## config.mk

```make
export PLATFORM = ihp-sg13g2
export DESIGN_NAME = fp32_stream_accumulator
export DESIGN_NICKNAME = d
export VERILOG_FILES = /design/src/rtl/fp32_stream_accumulator.sv
export SDC_FILE = /design/constraint.sdc
export NUM_CORES = 1
export LEC_CHECK = 0
export ABC_AREA = 1
export BUFFER_PORTS_ARGS = -buffer_cell sg13g2_buf_2
export CORE_MARGIN = 24
export CORE_UTILIZATION = 40
export CTS_BUF_LIST = sg13g2_buf_8
export DETAILED_ROUTE_END_ITERATION = 10
export GPL_TIMING_DRIVEN = 0
export PLACE_DENSITY = 0.7
export SYNTH_ARGS = -nofsm -noshare
export SYNTH_HDL_FRONTEND = slang
export SYNTH_SLANG_ARGS = --single-unit
```

## constraint.sdc

```tcl
create_clock -name clk -period 1.9 [get_ports clk]
set_input_delay 0.095 -clock clk [delete_from_list [all_inputs] [get_ports clk]]
set_output_delay 0.095 -clock clk [all_outputs]
set_load 0.02 [all_outputs]
```

## src/rtl/fp32_stream_accumulator.sv

```systemverilog
// -----------------------------------------------------------------------------
// fp32_stream_accumulator
//
// Purpose:
//   Streaming FP32 sum-reduction controller. It closes a feedback loop around
//   an external combinational FP32 adder. Each accepted element is added to
//   the running sum. One sum is produced per vector. A vector ends on in_last,
//   or after MAX_LEN elements when MAX_LEN is non-zero.
//
// Parameters:
//   CNT_W    width of the element counter and out_count (saturating)
//   MAX_LEN  forced vector termination length; 0 = unlimited
//
// Ports:
//   clk, rst                 clock, synchronous active-high reset
//   in_valid/in_ready        element stream handshake
//   in_data, in_last         FP32 element, last-of-vector flag
//   add_a, add_b             adder operands (running sum, current element)
//   add_sum                  adder result for add_a + add_b
//   out_valid/out_ready      result handshake
//   out_data                 registered FP32 vector sum
//   out_count                elements in the vector (saturating)
//   out_forced               vector closed by MAX_LEN rather than in_last
//
// Optional feature (macro FP32_ACC_NAN_STICKY_EN):
//   When the macro is defined, a sticky nan_seen flag is set by any accepted
//   quiet or signalling NaN. While the flag is set, the sum is forced to the
//   canonical quiet NaN 32'h7FC00000.
// -----------------------------------------------------------------------------
module fp32_stream_accumulator #(
    parameter int CNT_W   = 16,
    parameter int MAX_LEN = 0
) (
    input  logic             clk,
    input  logic             rst,
    input  logic             in_valid,
    output logic             in_ready,
    input  logic [31:0]      in_data,
    input  logic             in_last,
    output logic [31:0]      add_a,
    output logic [31:0]      add_b,
    input  logic [31:0]      add_sum,
    output logic             out_valid,
    input  logic             out_ready,
    output logic [31:0]      out_data,
    output logic [CNT_W-1:0] out_count,
    output logic             out_forced
);

    typedef enum logic {
        ST_ACC = 1'b0,
        ST_OUT = 1'b1
    } state_t;

    localparam logic [CNT_W:0] MAX_LEN_W = (CNT_W+1)'(MAX_LEN);
    localparam logic [CNT_W:0] ONE_W     = {{CNT_W{1'b0}}, 1'b1};

    state_t           r_state;
    logic [31:0]      r_acc;
    logic [CNT_W-1:0] r_count;
    logic             r_out_valid;
    logic [31:0]      r_out_data;
    logic [CNT_W-1:0] r_out_count;
    logic             r_out_forced;

    logic             w_accept;
    logic             w_out_hs;
    logic [CNT_W:0]   w_count_p1;
    logic [CNT_W-1:0] w_count_sat;
    logic             w_len_hit;
    logic [31:0]      w_sum;

    // in_ready is held low during reset. It is low in OUT, so an element that
    // arrives between vectors waits instead of being merged or dropped.
    assign in_ready = !rst && (r_state == ST_ACC);
    assign w_accept = in_valid && in_ready;
    assign w_out_hs = r_out_valid && out_ready;

    assign add_a = r_acc;
    assign add_b = in_data;

    // The extra top bit keeps the MAX_LEN compare exact at the counter limit.
    assign w_count_p1  = {1'b0, r_count} + ONE_W;
    assign w_count_sat = (&r_count) ? r_count : w_count_p1[CNT_W-1:0];
    assign w_len_hit   = (MAX_LEN != 0) && (w_count_p1 == MAX_LEN_W);

`ifdef FP32_ACC_NAN_STICKY_EN
    logic r_nan_seen;
    logic w_nan_in;

    assign w_nan_in = (in_data[30:23] == 8'hFF) && (in_data[22:0] != 23'd0);
    // The current NaN beat forces its own sum, not only the beats after it.
    assign w_sum    = (r_nan_seen || w_nan_in) ? 32'h7FC0_0000 : add_sum;

    always_ff @(posedge clk) begin
        if (rst) begin
            r_nan_seen <= 1'b0;
        end else if (w_accept && w_nan_in) begin
            r_nan_seen <= 1'b1;
        end else if (w_out_hs) begin
            r_nan_seen <= 1'b0;
        end
    end
`else
    assign w_sum = add_sum;
`endif

    always_ff @(posedge clk) begin
        if (rst) begin
            r_state      <= ST_ACC;
            r_acc        <= 32'h0;
            r_count      <= '0;
            r_out_valid  <= 1'b0;
            r_out_data   <= 32'h0;
            r_out_count  <= '0;
            r_out_forced <= 1'b0;
        end else begin
            case (r_state)
                ST_ACC: begin
                    if (w_accept) begin
                        r_acc   <= w_sum;
                        r_count <= w_count_sat;
                        if (in_last || w_len_hit) begin
                            r_out_data   <= w_sum;
                            r_out_count  <= w_count_sat;
                            r_out_forced <= !in_last;
                            r_out_valid  <= 1'b1;
                            r_state      <= ST_OUT;
                        end
                    end
                end
                ST_OUT: begin
                    // Restart from +0.0 so that the next vector begins clean.
                    if (w_out_hs) begin
                        r_out_valid <= 1'b0;
                        r_acc       <= 32'h0;
                        r_count     <= '0;
                        r_state     <= ST_ACC;
                    end
                end
                default: r_state <= ST_ACC;
            endcase
        end
    end

    assign out_valid  = r_out_valid;
    assign out_data   = r_out_data;
    assign out_count  = r_out_count;
    assign out_forced = r_out_forced;

endmodule
```

# After elaboration in Yosys (flattened, before gate mapping)

Index checks and enable logic that the tools add are counted.

Input port bits: 69
Register bits: 99
Word-level logic and storage cells: 36
Output and inout port bits: 115

Muxes and demuxes: 15
Equality and inequality tests: 3
$add $sub $neg: 1
Reduce and logical (&&, ||, !) cells: 9
Bitwise logic cells: 1

Operators by type and width:

| kind                    | number |
|---|---|
| $mux W32                | 2 |
| $pmux W32 S2            | 1 |
| $mux W16                | 3 |
| $pmux W16 S2            | 1 |
| $add A16 B1 Y16 const B | 1 |
| $reduce_and A16 Y1      | 1 |
| $mux W1                 | 6 |
| $reduce_and A3 Y1       | 2 |
| $ne A2 B2 Y1 const B    | 2 |
| $pmux W1 S2             | 2 |
| $logic_and A1 B1 Y1     | 3 |
| $logic_not A1 Y1        | 2 |
| $ne A2 B1 Y1 const B    | 1 |
| $reduce_and A2 Y1       | 1 |
| $not A1 Y1              | 1 |

# Longest topological paths before layout

Gate-level depths: netlist of run 1.

Depth after elaboration: 5
Gate-level depth with buffers: 12
Mapped depth without buffers: 12

# Least setup slack after synthesis of run 1

No wires, ideal clock.

Path type: register to register
From: register r_count[0]
To: register r_count[7]
Setup slack: 0.267 ns
Setup time: 0.127 ns
Clock period less this slack: 1.633 ns
Path buffers: 2
Arrival time: 1.506 ns
Cell stages (with the launch flop): 13
Required time: 1.773 ns
Path through: dfrbpq_1 nand2_2 nor3_2 nand4_1 nor3_2 nand3_1 nor3_2 nand4_1 buf_4 buf_16 nand2_2 nand2_2 a21oi_2

Word-level cells in the longest chain between the ends: 4
Elaborated cells on any way between the ends: 5
Classes of those cells: add/sub: 1; mux: 3; reduce/logical: 1

RTL lines:

| item                                                         | RTL line | text |
|---|---|---|
| start: declaration                                           | 60       | `logic [CNT_W-1:0] r_count;` |
| start signal: assignment                                     | 122      | `r_count <= w_count_sat;` |
| $add A16 B1 Y16 / $reduce_and A16 Y1 (equally long branches) | 83, 84   |  |
| $mux W16 (*)                                                 | 84       | `assign w_count_sat = (&r_count) ? r_count : w_count_p1[CNT_W-1:0];` |
| $mux W16 (*)                                                 | 120      | `if (w_accept) begin` |
| $pmux W16 S2 (*)                                             | 118      | `case (r_state)` |

Mark *: on every way between the ends. The rest lies on a longest branch, timed or not. The select of a mux whose other input is x is not followed.
A chain may end at the register's enable or synchronous reset.

# Worst setup path in the final report of run 1

From: register r_count[0]
To: register r_count[12]

The elaborated chain is that of the path after synthesis.

==> metrics.md, run 1 <==
| Metric | Value |
|---|---|
| Outcome | finished, violations left |
| Failing checks | fanout limit |
| Seq/Total Area, Yosys | 58.8% |
| Initial Utilization | 41.1% |
| Hold Buf Count CTS | 0 |
| Commonest cells after routing, fill and taps aside | buf_2, buf_1, tiehi |
| Area growth, synth to finish | 35.7% |
| Gate Count Post-Synth | 491 |
| Clock tree from TritonCTS | done |
| Max Slew Vio Count | 0 |
| Slowest cell on the critical path | dfrbpq_2 |
| Crit path required time | 2.00 ns |
| # IOs | 184 |
| Syn avg cell area | 16.8 um2 |
| # clock sinks | 99 |
| Max_slew headroom | 89.4% |
| Port bufs | 150 |
| Min cycle time layout | 1.74 ns |
| Gr ovfl total | 0 |
| DIE HEIGHT | 192 um |
| Crit-path cells | nand2_2 > nor3_2 > nand4_1 > buf_2 > nor3_2 > nand3_1 > nor3_2 > nand4_1 > buf_4 > buf_16 > buf_4 > nand2_2 > nand2_2 > a21oi_2 |
| Avg WL per Cell | 26.3 um |
| Max-fanout violation count | 1 |
| Critical Path AT | 1.85 ns |
| Crit end category | register |
| CTS Buf Count | 17 |
| Wl on Metal2 | 11.3 mm |
| Vias in the first global route | 4,374 |
| Worst Tran Pin Value | 0.267 ns |
| Worst-path maximum fanout | 8 |
| Hold slack | 0.0701 ns |
| Final hold violations | 0 |
| Distinct cells, synth | 23 |
| Design Area, Final | 11,200 um2 |
| Seq cells post-synth | 99 |
| Ranking of synthesized cells by area | dfrbpq_1, nor2_1, o21ai_1, buf_1, a21oi_1 |
| Final setup viols | 0 |
| Num rows | 37 |
| VDD IR max | 4.77 mV |
| Final-layout fill cell count | 1,119 |
| DP Area | 10,500 um2 |
| Sum of negative setup slack | 0 ns |
| Top cell type by total area after synthesis | dfrbpq_1 |
| Leak | 0.614 uW |
| # DRC | 0 |
| TAP cells | 0 |
| GP Congestion | 0.618 |
| Setup CP Type | register to register |
| Most common cell after layout, fill and taps aside | buf_2 |
| GR Util All Layers | 7.90% |
| Fin nets | 879 |
| Post-synth top area share | 58.8% |
| Clock Pin Slew Worst Setup and Hold Paths | 0.03 ns |
| HPWL Detailed | 17.9 mm |
| Hold path depth | 3 |
| Metal3 wire len | 9.84 mm |
| Core area | 20,100 um2 |
| Largest net degree at the start of global routing | 17 |
| Final wirelength | 21.6 mm |
| Critical Path Max Stage Delay | 0.21 ns |
| First-pass GRT wire length | 31.8 mm |
| Die area | 36,700 um2 |
| PD cells | 407 nW/um2 |
| Router iterations before antenna repair | 4 |
| Diode count | 0 |
| Metal4 routed WL | 418 um |
| Max Cap Viol | 0 |
| Core Util, Final | 55.7% |
| Via density | 5.01 |
| FF/Latch Area | 4850 um2 |
| CTS max path bufs | 2 |
| Fraction of layout cells with a size suffix above 1 | 26.1% |
| Worst hold path class | primary input to register |
| Initial DRC Count | 244 |
| Final period utilization | 91.8% |
| Fmax | 573 MHz |
| Via count | 4,115 |
| Synthesized area | 8250 um2 |
| Initial antenna violation count | 0 |
| R2R cell count | 14 |
| Startpoint Class | register |
| H-tree Lvls | 4 |
| DRT antenna net count | 0 |
| Root Buffer | buf_8 |
| Worst skew pair latency | 0.23 ns |
| Die Width | 192 um |
| Setup Skew | 0.00396 ns |
| Multi-input logic area | 2620 um2 |
| Syn. warnings | 1 |
==> worst paths after layout <==
kind / from / slack [ns] / to
setup / recovery: r_count[0] / 0.16 / r_count[12]
hold / removal: add_sum[12] / 0.07 / add_a[12]
setup reg to reg: r_count[0] / 0.16 / r_count[12]
hold reg to reg: out_data[0] / 0.28 / out_data[0]
==> kinds of logic (layout without fill, tap and decap cells) <==
family	count (synthesis)	in the layout	synth area share (%)
buf+inv	108	340	9.46
compound gates	130	130	15.6
other cells	1	99	0.0880
xor+xnor	10	10	1.76
simple gates	143	143	14.3
flops	99	99	58.8
==> routing by layer <==
metal   part of all wire (%)  global-route usage, %
Metal5                0.0093                      0
Metal4                   1.9                  0.269
Metal3                    46                   12.8
Metal2                    52                   19.3
==> repair_timing <==
action	CTS	global route
pin swaps	4	7
setup buffers	16	8
resized for setup	2	5
setup endpoints to repair	27	21
==> through the flow <==
stage	power [uW]	std cells	setup slack, ns
CTS	4600	816	0.0122
global route	4720	821	-0.0176
finish	4560	821	0.155
detailed placement	3390	770	-0.295
global placement	3360	739	0.0310
floorplan	3190	589	0.267
==> synth_stat cells, drive strengths merged <==
cell	instances
xnor2	10
tiehi	1
nor2	65
nand4	2
a21oi	51
nand3	7
a22oi	31
dfrbpq	99
nor2b	2
buf	65
nor3	3
inv	43
o21ai	48
and3	1
nand2	60
nand2b	3
==> cell type report <==
class | instances | area share [%]
inverter | 43 | 2.11
multi-input combinational | 283 | 23.4
buffer | 65 | 4.86
clock buffer | 17 | 3.58
timing repair buffer | 202 | 15.6
sequential | 99 | 43.4
clock inverter | 13 | 0.632
tie | 99 | 6.42
==> state kept, by name (all words and copies together) (netlist names) <==
signal	flops
add_a	32
out_count	16
out_data	32
out_forced	1
out_valid	1
r_count	16
r_state	1
==> critical path, delay by kind of cell (launching register included) <==
family,cells,cell delay [ns]
AOI/OAI and AO/OA,1,0.07
buffers and inverters,4,0.42
and+or+nand+nor,9,0.92
DFF,1,0.21
==> where the power goes <==
part / internal, uW / total, uW / switching, uW
Clock: 673 / 1200 / 529
Sequential: 2930 / 2950 / 27.7
Combinational: 144 / 403 / 258
Total: 3740 / 4560 / 815
Note: power is estimated with default switching activity, not from simulation.
==> inputs of run 2 (changes only) <==
--- a/config.mk
+++ b/config.mk
@@ -13,6 +13,7 @@
 export DETAILED_ROUTE_END_ITERATION = 10
 export GPL_TIMING_DRIVEN = 0
 export PLACE_DENSITY = 0.7
+export RECOVER_POWER = 25
 export SYNTH_ARGS = -nofsm -noshare
 export SYNTH_HDL_FRONTEND = slang
 export SYNTH_SLANG_ARGS = --single-unit
==> run 2 against run 1 <==
  * The run still ends with fanout limit unresolved
  * Highest routed layer is now Metal4
  * Register-to-register slack hardly changed
  * Count of clock-buffer cells in the layout stayed put
  * Critical endpoint unchanged
  * Hold slack worse by 0.0016 ns
  * Die area stayed put
  * Design area is 0.84% lower
  * Combinational power is 3% lower
==> metrics.md, run 2 (same netlist as run 1, synthesis figures left out) <==
| Metric | Value |
|---|---|
| Initial antenna violation count | 0 (unchanged) |
| Vias in the first global route | 4,374 (unchanged) |
| Worst hold path class | primary input to register |
| R2R setup slack | 0.17 ns (about the same) |
| Failing checks | fanout limit |
| GP Congestion | 0.618 (unchanged) |
| Hold worst-path end | add_a[12] |
| Root Buffer | buf_8 |
| First-pass GRT wire length | 31.8 mm (unchanged) |
| Max Cap Viol | 0 (unchanged) |
| Leak | 0.612 uW (-0.33%) |
| GR Util All Layers | 7.90% (unchanged) |
| R2R Path Start | r_count[0] |
| Multi-input logic area | 2620 um2 (unchanged) |
| Final period utilization | 91.3% (-0.55 points) |
| # IOs | 184 (unchanged) |
| CTS max path bufs | 2 (unchanged) |
| TAP cells | 0 (unchanged) |
| Hold path depth | 3 (unchanged) |
| Critical Path AT | 1.84 ns (about the same) |
| Clock tree from TritonCTS | done |
| Clock power share | 26.5% (about the same) |
| VDD IR max | 4.78 mV (about the same) |
| Worst-path maximum fanout | 8 (unchanged) |
| Gr ovfl total | 0 (unchanged) |
| Worst Tran Pin Value | 0.256 ns (-0.0103 ns) |
| Via count | 4,093 (-0.53%) |
| # DRC | 0 (unchanged) |
| Fmax | 577 MHz (+0.60%) |
| Initial Utilization | 41.1% (unchanged) |
| Wl on Metal2 | 11.2 mm (-0.85%) |
| Via density | 4.99 (-0.53%) |
| Die area | 36,700 um2 (unchanged) |
| DIE HEIGHT | 192 um (unchanged) |
| Fin nets | 879 (unchanged) |
| Worst hold start | add_sum[12] |
| Final-layout fill cell count | 1,155 (+3.2%) |
| PD cells | 410 nW/um2 (+0.60%) |
| HPWL Detailed | 17.9 mm (unchanged) |
| Port bufs | 150 (unchanged) |
| CTS Buf Count | 17 (unchanged) |
| Final setup viols | 0 (unchanged) |
| Switching power | 814 uW (about the same) |
| Max-fanout violation count | 1 (unchanged) |
| Internal power | 3730 uW (-0.29%) |
| # clock sinks | 99 (unchanged) |
| DRT antenna net count | 0 (unchanged) |
| Final wirelength | 21.5 mm (-0.43%) |
| Crit end category | register |
| Seq pwr share | 64.9% (about the same) |
| Final hold violations | 0 (unchanged) |
| Power Total | 4550 uW (-0.25%) |
| Metal4 routed WL | 476 um (+14%) |
| Startpoint Class | register |
| Slowest cell on the critical path | dfrbpq_2 |
| Crit path required time | 2.00 ns (about the same) |
| Setup Skew | 0.00367 ns (-0.000286 ns) |
| Die Width | 192 um (unchanged) |
| Reg2reg end | r_count[12] |
| Diode count | 0 (unchanged) |
| Most common cell after layout, fill and taps aside | buf_1 |
| Switching share of total power | 17.9% (+0.033 points) |
| Commonest cells after routing, fill and taps aside | buf_1, buf_2, tiehi |
| Min cycle time layout | 1.73 ns (-0.0105 ns) |
| Clock Pin Slew Worst Setup and Hold Paths | 0.03 ns (about the same) |
| Crit-path cells | nand2_2 > nor3_2 > nand4_1 > buf_2 > nor3_2 > nand3_1 > nor3_2 > nand4_1 > buf_4 > buf_16 > buf_4 > nand2_2 > nand2_2 > a21oi_2 |
| Setup CP Type | register to register |
| Max_slew headroom | 89.8% (+0.41 points) |
| Initial DRC Count | 241 (-1.2%) |
| Fraction of layout cells with a size suffix above 1 | 19.7% (-6.3 points) |
| Outcome | finished, violations left |
| Logic gate share of total power | 8.6% (-0.2 points) |
| Metal3 wire len | 9.79 mm (-0.54%) |
| Num rows | 37 (unchanged) |
| Non-filler instance count after layout | 821 (unchanged) |
| FF/Latch Area | 4850 um2 (unchanged) |
| Router iterations before antenna repair | 4 (unchanged) |
| Placed Cells | 770 (unchanged) |
| Core area | 20,100 um2 (unchanged) |
| Critical Path Max Stage Delay | 0.21 ns (about the same) |
| R2R cell count | 14 (unchanged) |
| Avg WL per Cell | 26.2 um (-0.43%) |
| Worst skew pair latency | 0.23 ns (about the same) |
| H-tree Lvls | 4 (unchanged) |
| Largest net degree at the start of global routing | 17 (unchanged) |
| Max Slew Vio Count | 0 (unchanged) |
| Area growth, synth to finish | 34.5% |
==> run 2: cell count changes in the layout (fill, tap and decap cells not counted) <==
| cell | previous run | this run |
|---|---|---|
| buf_1 | 109 | 161 |
| buf_2 | 153 | 101 |
==> run 2: worst max-delay path by stage <==
stage | from | end | slack [ns] | depth (start not counted)
after floorplan | r_count[0] | r_count[7] | 0.27 | 12
after global placement | r_count[0] | r_count[10] | 0.03 | 12
after detailed placement | r_count[0] | r_count[12] | -0.29 | 13
after CTS | r_count[1] | out_count[8] | 0.01 | 20
after global routing | r_count[0] | r_count[4] | -0.02 | 14
final | r_count[0] | r_count[12] | 0.17 | 14
==> run 2: power groups by stage <==
stage               combinational [uW]  clock (uW)  sequential, uW
floorplan                          167           0            3020
global placement                   382           0            2980
detailed placement                 405           0            2980
CTS                                406        1240            2950
global route                       435        1320            2960
finish                             391        1200            2950
==> run 2: routing by layer <==
layer   vias to the layer above  part of all wire [%]  GRT usage [%]
Metal3                       74                    46           12.8
Metal2                     1816                    52           19.3
Metal5                        -                     0              0
Metal1                     2203                     -              -
Metal4                        0                   2.2          0.269
==> run 2: final cells by class <==
class	instances	area share, %
multi-input combinational	283	23.6
inverter	43	2.13
buffer	65	4.91
tie	99	6.48
timing repair buffer	202	14.9
clock buffer	17	3.61
sequential	99	43.7
clock inverter	13	0.638
==> run 2: what timing repair did <==
action	in CTS	in global routing
resized for setup	2	5
setup buffers	16	8
hold buffers	0	0
hold endpoints to repair	0	0
setup endpoints to repair	27	21
pin swaps	4	7
==> run 2: metrics by stage <==
stage / TNS (ns) / area [um2] / hold slack, ns / setup WS (ns) / util [%]
after floorplan: 0 / 8960 / 0.209 / 0.267 / -
after global placement: 0 / 10300 / 0.274 / 0.0310 / 51.4
after detailed placement: -4.47 / 10500 / 0.278 / -0.295 / 52.5
after CTS: 0 / 11100 / 0.0538 / 0.0122 / 55.5
after global routing: -0.0837 / 11100 / 0.0460 / -0.0176 / 55.3
final: 0 / 11100 / 0.0685 / 0.166 / 55.3
==> run 2: critical path, delay by kind of cell, from the launching register on <==
kind | cells | cell delay (ns)
AO/OA/AOI/OAI | 1 | 0.07
flip-flops | 1 | 0.21
AND/OR/NAND/NOR | 9 | 0.92
buffers and inverters | 4 | 0.42
==> inputs of run 3 (changes only) <==
--- a/config.mk
+++ b/config.mk
@@ -7,13 +7,12 @@
 export LEC_CHECK = 0
 export ABC_AREA = 1
 export BUFFER_PORTS_ARGS = -buffer_cell sg13g2_buf_2
-export CORE_MARGIN = 24
+export CORE_MARGIN = 20
 export CORE_UTILIZATION = 40
 export CTS_BUF_LIST = sg13g2_buf_8
 export DETAILED_ROUTE_END_ITERATION = 10
 export GPL_TIMING_DRIVEN = 0
 export PLACE_DENSITY = 0.7
-export RECOVER_POWER = 25
 export SYNTH_ARGS = -nofsm -noshare
 export SYNTH_HDL_FRONTEND = slang
 export SYNTH_SLANG_ARGS = --single-unit
==> constraint.sdc (replaced) <==
create_clock -name clk -period 1.9 [get_ports clk]
set_input_delay 0.38 -clock clk [delete_from_list [all_inputs] [get_ports clk]]
set_output_delay 0.38 -clock clk [all_outputs]
set_load 0.02 [all_outputs]
==> run 3 against run 2 <==
  * Via count hardly changed
  * Clock skew is 0.0014 ns higher
  * Global-route usage is 0.41 points higher
  * The flow still finishes with violations (fanout limit)
  * Combinational power is 3% higher
  * Critical path depth is 1 higher
  * Design area is 0.33% higher
  * First-iteration DRC count is 3.7% higher
  * Clock power hardly changed
  * Cell count is 0.85% lower
  * Sequential power hardly changed
  * Core utilization is 0.37 points higher
==> metrics.md, run 3 (same netlist as run 1, synthesis figures left out) <==
| Metric | Value |
|---|---|
| Outcome | finished, violations left |
| Failing checks | fanout limit |
| Via count | 4,091 (-0.049%) |
| Clock Pin Slew Worst Setup and Hold Paths | 0.03 ns (about the same) |
| Startpoint Class | register |
| HPWL Detailed | 17.5 mm (-2.2%) |
| VDD IR max | 11.5 mV (+140%) |
| Final hold violations | 0 (unchanged) |
| Largest net degree at the start of global routing | 17 (unchanged) |
| PD cells | 408 nW/um2 (-0.34%) |
| Fmax | 580 MHz (+0.51%) |
| Worst-path maximum fanout | 3 (-5) |
| Worst Tran Pin Value | 0.260 ns (+0.00396 ns) |
| Kind of cell adding the most delay to the critical path | simple AND/OR/NAND/NOR gates |
| Fin nets | 872 (-0.80%) |
| Die Width | 184 um (-4.2%) |
| Setup CP Type | register to register |
| Critical Path Max Stage Delay | 0.21 ns (about the same) |
| Gr ovfl total | 0 (unchanged) |
| DIE HEIGHT | 184 um (-4.2%) |
| Die area | 33,700 um2 (-8.2%) |
| Placed Cells | 770 (unchanged) |
| Final period utilization | 90.8% (-0.46 points) |
| TAP cells | 0 (unchanged) |
| Max-fanout violation count | 1 (unchanged) |
| Core area | 20,000 um2 (-0.33%) |
| Final setup viols | 0 (unchanged) |
| Fraction of layout cells with a size suffix above 1 | 25.9% (+6.2 points) |
| Hold worst-path end | out_data[9] |
| Slowest cell on the critical path | dfrbpq_1 |
| CTS Buf Count | 17 (unchanged) |
| R2R Path Start | r_count[1] |
| Port bufs | 150 (unchanged) |
| Leak | 0.606 uW (-0.99%) |
| Root Buffer | buf_8 |
| Worst hold start | out_data[9] |
| H-tree Lvls | 4 (unchanged) |
| Clock tree from TritonCTS | done |
| Final wirelength | 21.0 mm (-2.2%) |
| Non-filler instance count after layout | 814 (-0.85%) |
| Avg WL per Cell | 25.8 um (-1.4%) |
| CP most frequent cell | nand2_1 |
| Min cycle time layout | 1.73 ns (-0.00880 ns) |
| Critical Path AT | 1.82 ns (-0.02 ns) |
| Worst hold path class | register to register |
| First-pass GRT wire length | 31.1 mm (-2.1%) |
| DRT antenna net count | 0 (unchanged) |
| GR Util All Layers | 8.32% (+0.41 points) |
| Max_slew headroom | 89.6% (-0.16 points) |
| Vias in the first global route | 4,248 (-2.9%) |
| # IOs | 184 (unchanged) |
| Sum of negative setup slack | 0 ns (unchanged) |
| Initial DRC Count | 250 (+3.7%) |
| Diode count | 0 (unchanged) |
| Setup Skew | 0.00508 ns (+0.00141 ns) |
| Hold slack | 0.286 ns (+0.218 ns) |
| # DRC | 0 (unchanged) |
| Most common cell after layout, fill and taps aside | buf_2 |
| Levels on crit path | 15 (+1) |
| # clock sinks | 99 (unchanged) |
| Area growth, synth to finish | 35.0% |
| Hold path depth | 2 (-1) |
| Reg2reg end | r_count[14] |
| Num rows | 37 (unchanged) |
| Worst skew pair latency | 0.23 ns (about the same) |
| Router iterations before antenna repair | 4 (unchanged) |
| Initial antenna violation count | 0 (unchanged) |
| R2R setup slack | 0.17 ns (about the same) |
| R2R cell count | 15 (+1) |
| Final-layout fill cell count | 1,141 (-1.2%) |
| Crit-path cells | nand2_2 > nor3_2 > nand4_1 > nor3_2 > nand3_1 > buf_1 > buf_1 > buf_1 > nor2_2 > nand3_1 > nand2_1 > nand2_1 > nand2_1 > nand2_1 > a21oi_1 |
| Hold Buf Count CTS | 0 (unchanged) |
| Max Slew Vio Count | 0 (unchanged) |
| GP Congestion | 0.568 (-8.1%) |
| Crit end category | register |
| CTS max path bufs | 2 (unchanged) |
| Crit path required time | 1.99 ns (about the same) |
| Commonest cells after routing, fill and taps aside | buf_2, buf_1, tiehi |
| Max Cap Viol | 0 (unchanged) |
| WP buf/inv | 3 (-1) |
| Via density | 5.03 (+0.81%) |
| Initial Utilization | 41.2% (+0.14 points) |
[run 3: worst register-to-register path, stage by stage (launching register included)]
cell	delay [ns]
dfrbpq_1	0.21
nand2_2	0.08
nor3_2	0.10
nand4_1	0.18
nor3_2	0.13
nand3_1	0.15
buf_1	0.10
buf_1	0.07
buf_1	0.11
nor2_2	0.09
nand3_1	0.08
nand2_1	0.04
nand2_1	0.05
nand2_1	0.05
nand2_1	0.05
a21oi_1	0.09
[run 3: metal layers]
layer   wire, um  vias to the layer above  global-route usage [%]
Metal5         0                        -                       0
Metal1         -                     2185                       -
Metal2     11600                     1815                    21.9
Metal4       522                        0                   0.147
Metal3      8920                       91                    12.4
[run 3: power breakdown]
part,switching (uW),internal (uW)
Clock,517,673
Combinational,257,144
Sequential,29.1,2930
[run 3: what timing repair did]
action,in CTS,in global routing
setup buffers,5,9
gates resized for setup,1,3
setup endpoints to repair,30,21
hold endpoints to repair,0,0
pin swaps,4,7
[run 3: worst max path at each step]
stage | end | slack, ns | from
finish | r_count[14] | 0.17 | r_count[1]
global route | r_count[14] | -0.02 | r_count[1]
CTS | r_count[6] | 0.003 | r_count[0]
detailed placement | r_count[6] | -0.31 | r_count[0]
global placement | r_count[10] | 0.02 | r_count[0]
floorplan | r_count[7] | 0.27 | r_count[0]
[run 3: final cells by class]
cell class,count,area (um2),area share [%]
sequential,99,4850,43.6
inverter,43,236,2.12
multi-input combinational,283,2610,23.5
tie,99,719,6.45
buffer,65,544,4.89
clock inverter,13,70.8,0.636
timing repair buffer,195,1690,15.2
clock buffer,17,401,3.60
[run 3: stage by stage]
step	instance area, um2	utilization, %	setup WS (ns)	power, uW
3_3_place_gp	10300	51.6	0.0199	3360
6_report	11100	55.6	0.174	4550
3_5_place_dp	10500	52.7	-0.312	3380
4_1_cts	11100	55.3	0.00346	4580
2_1_floorplan	8960	-	0.267	3190
5_1_grt	11100	55.6	-0.0221	4690
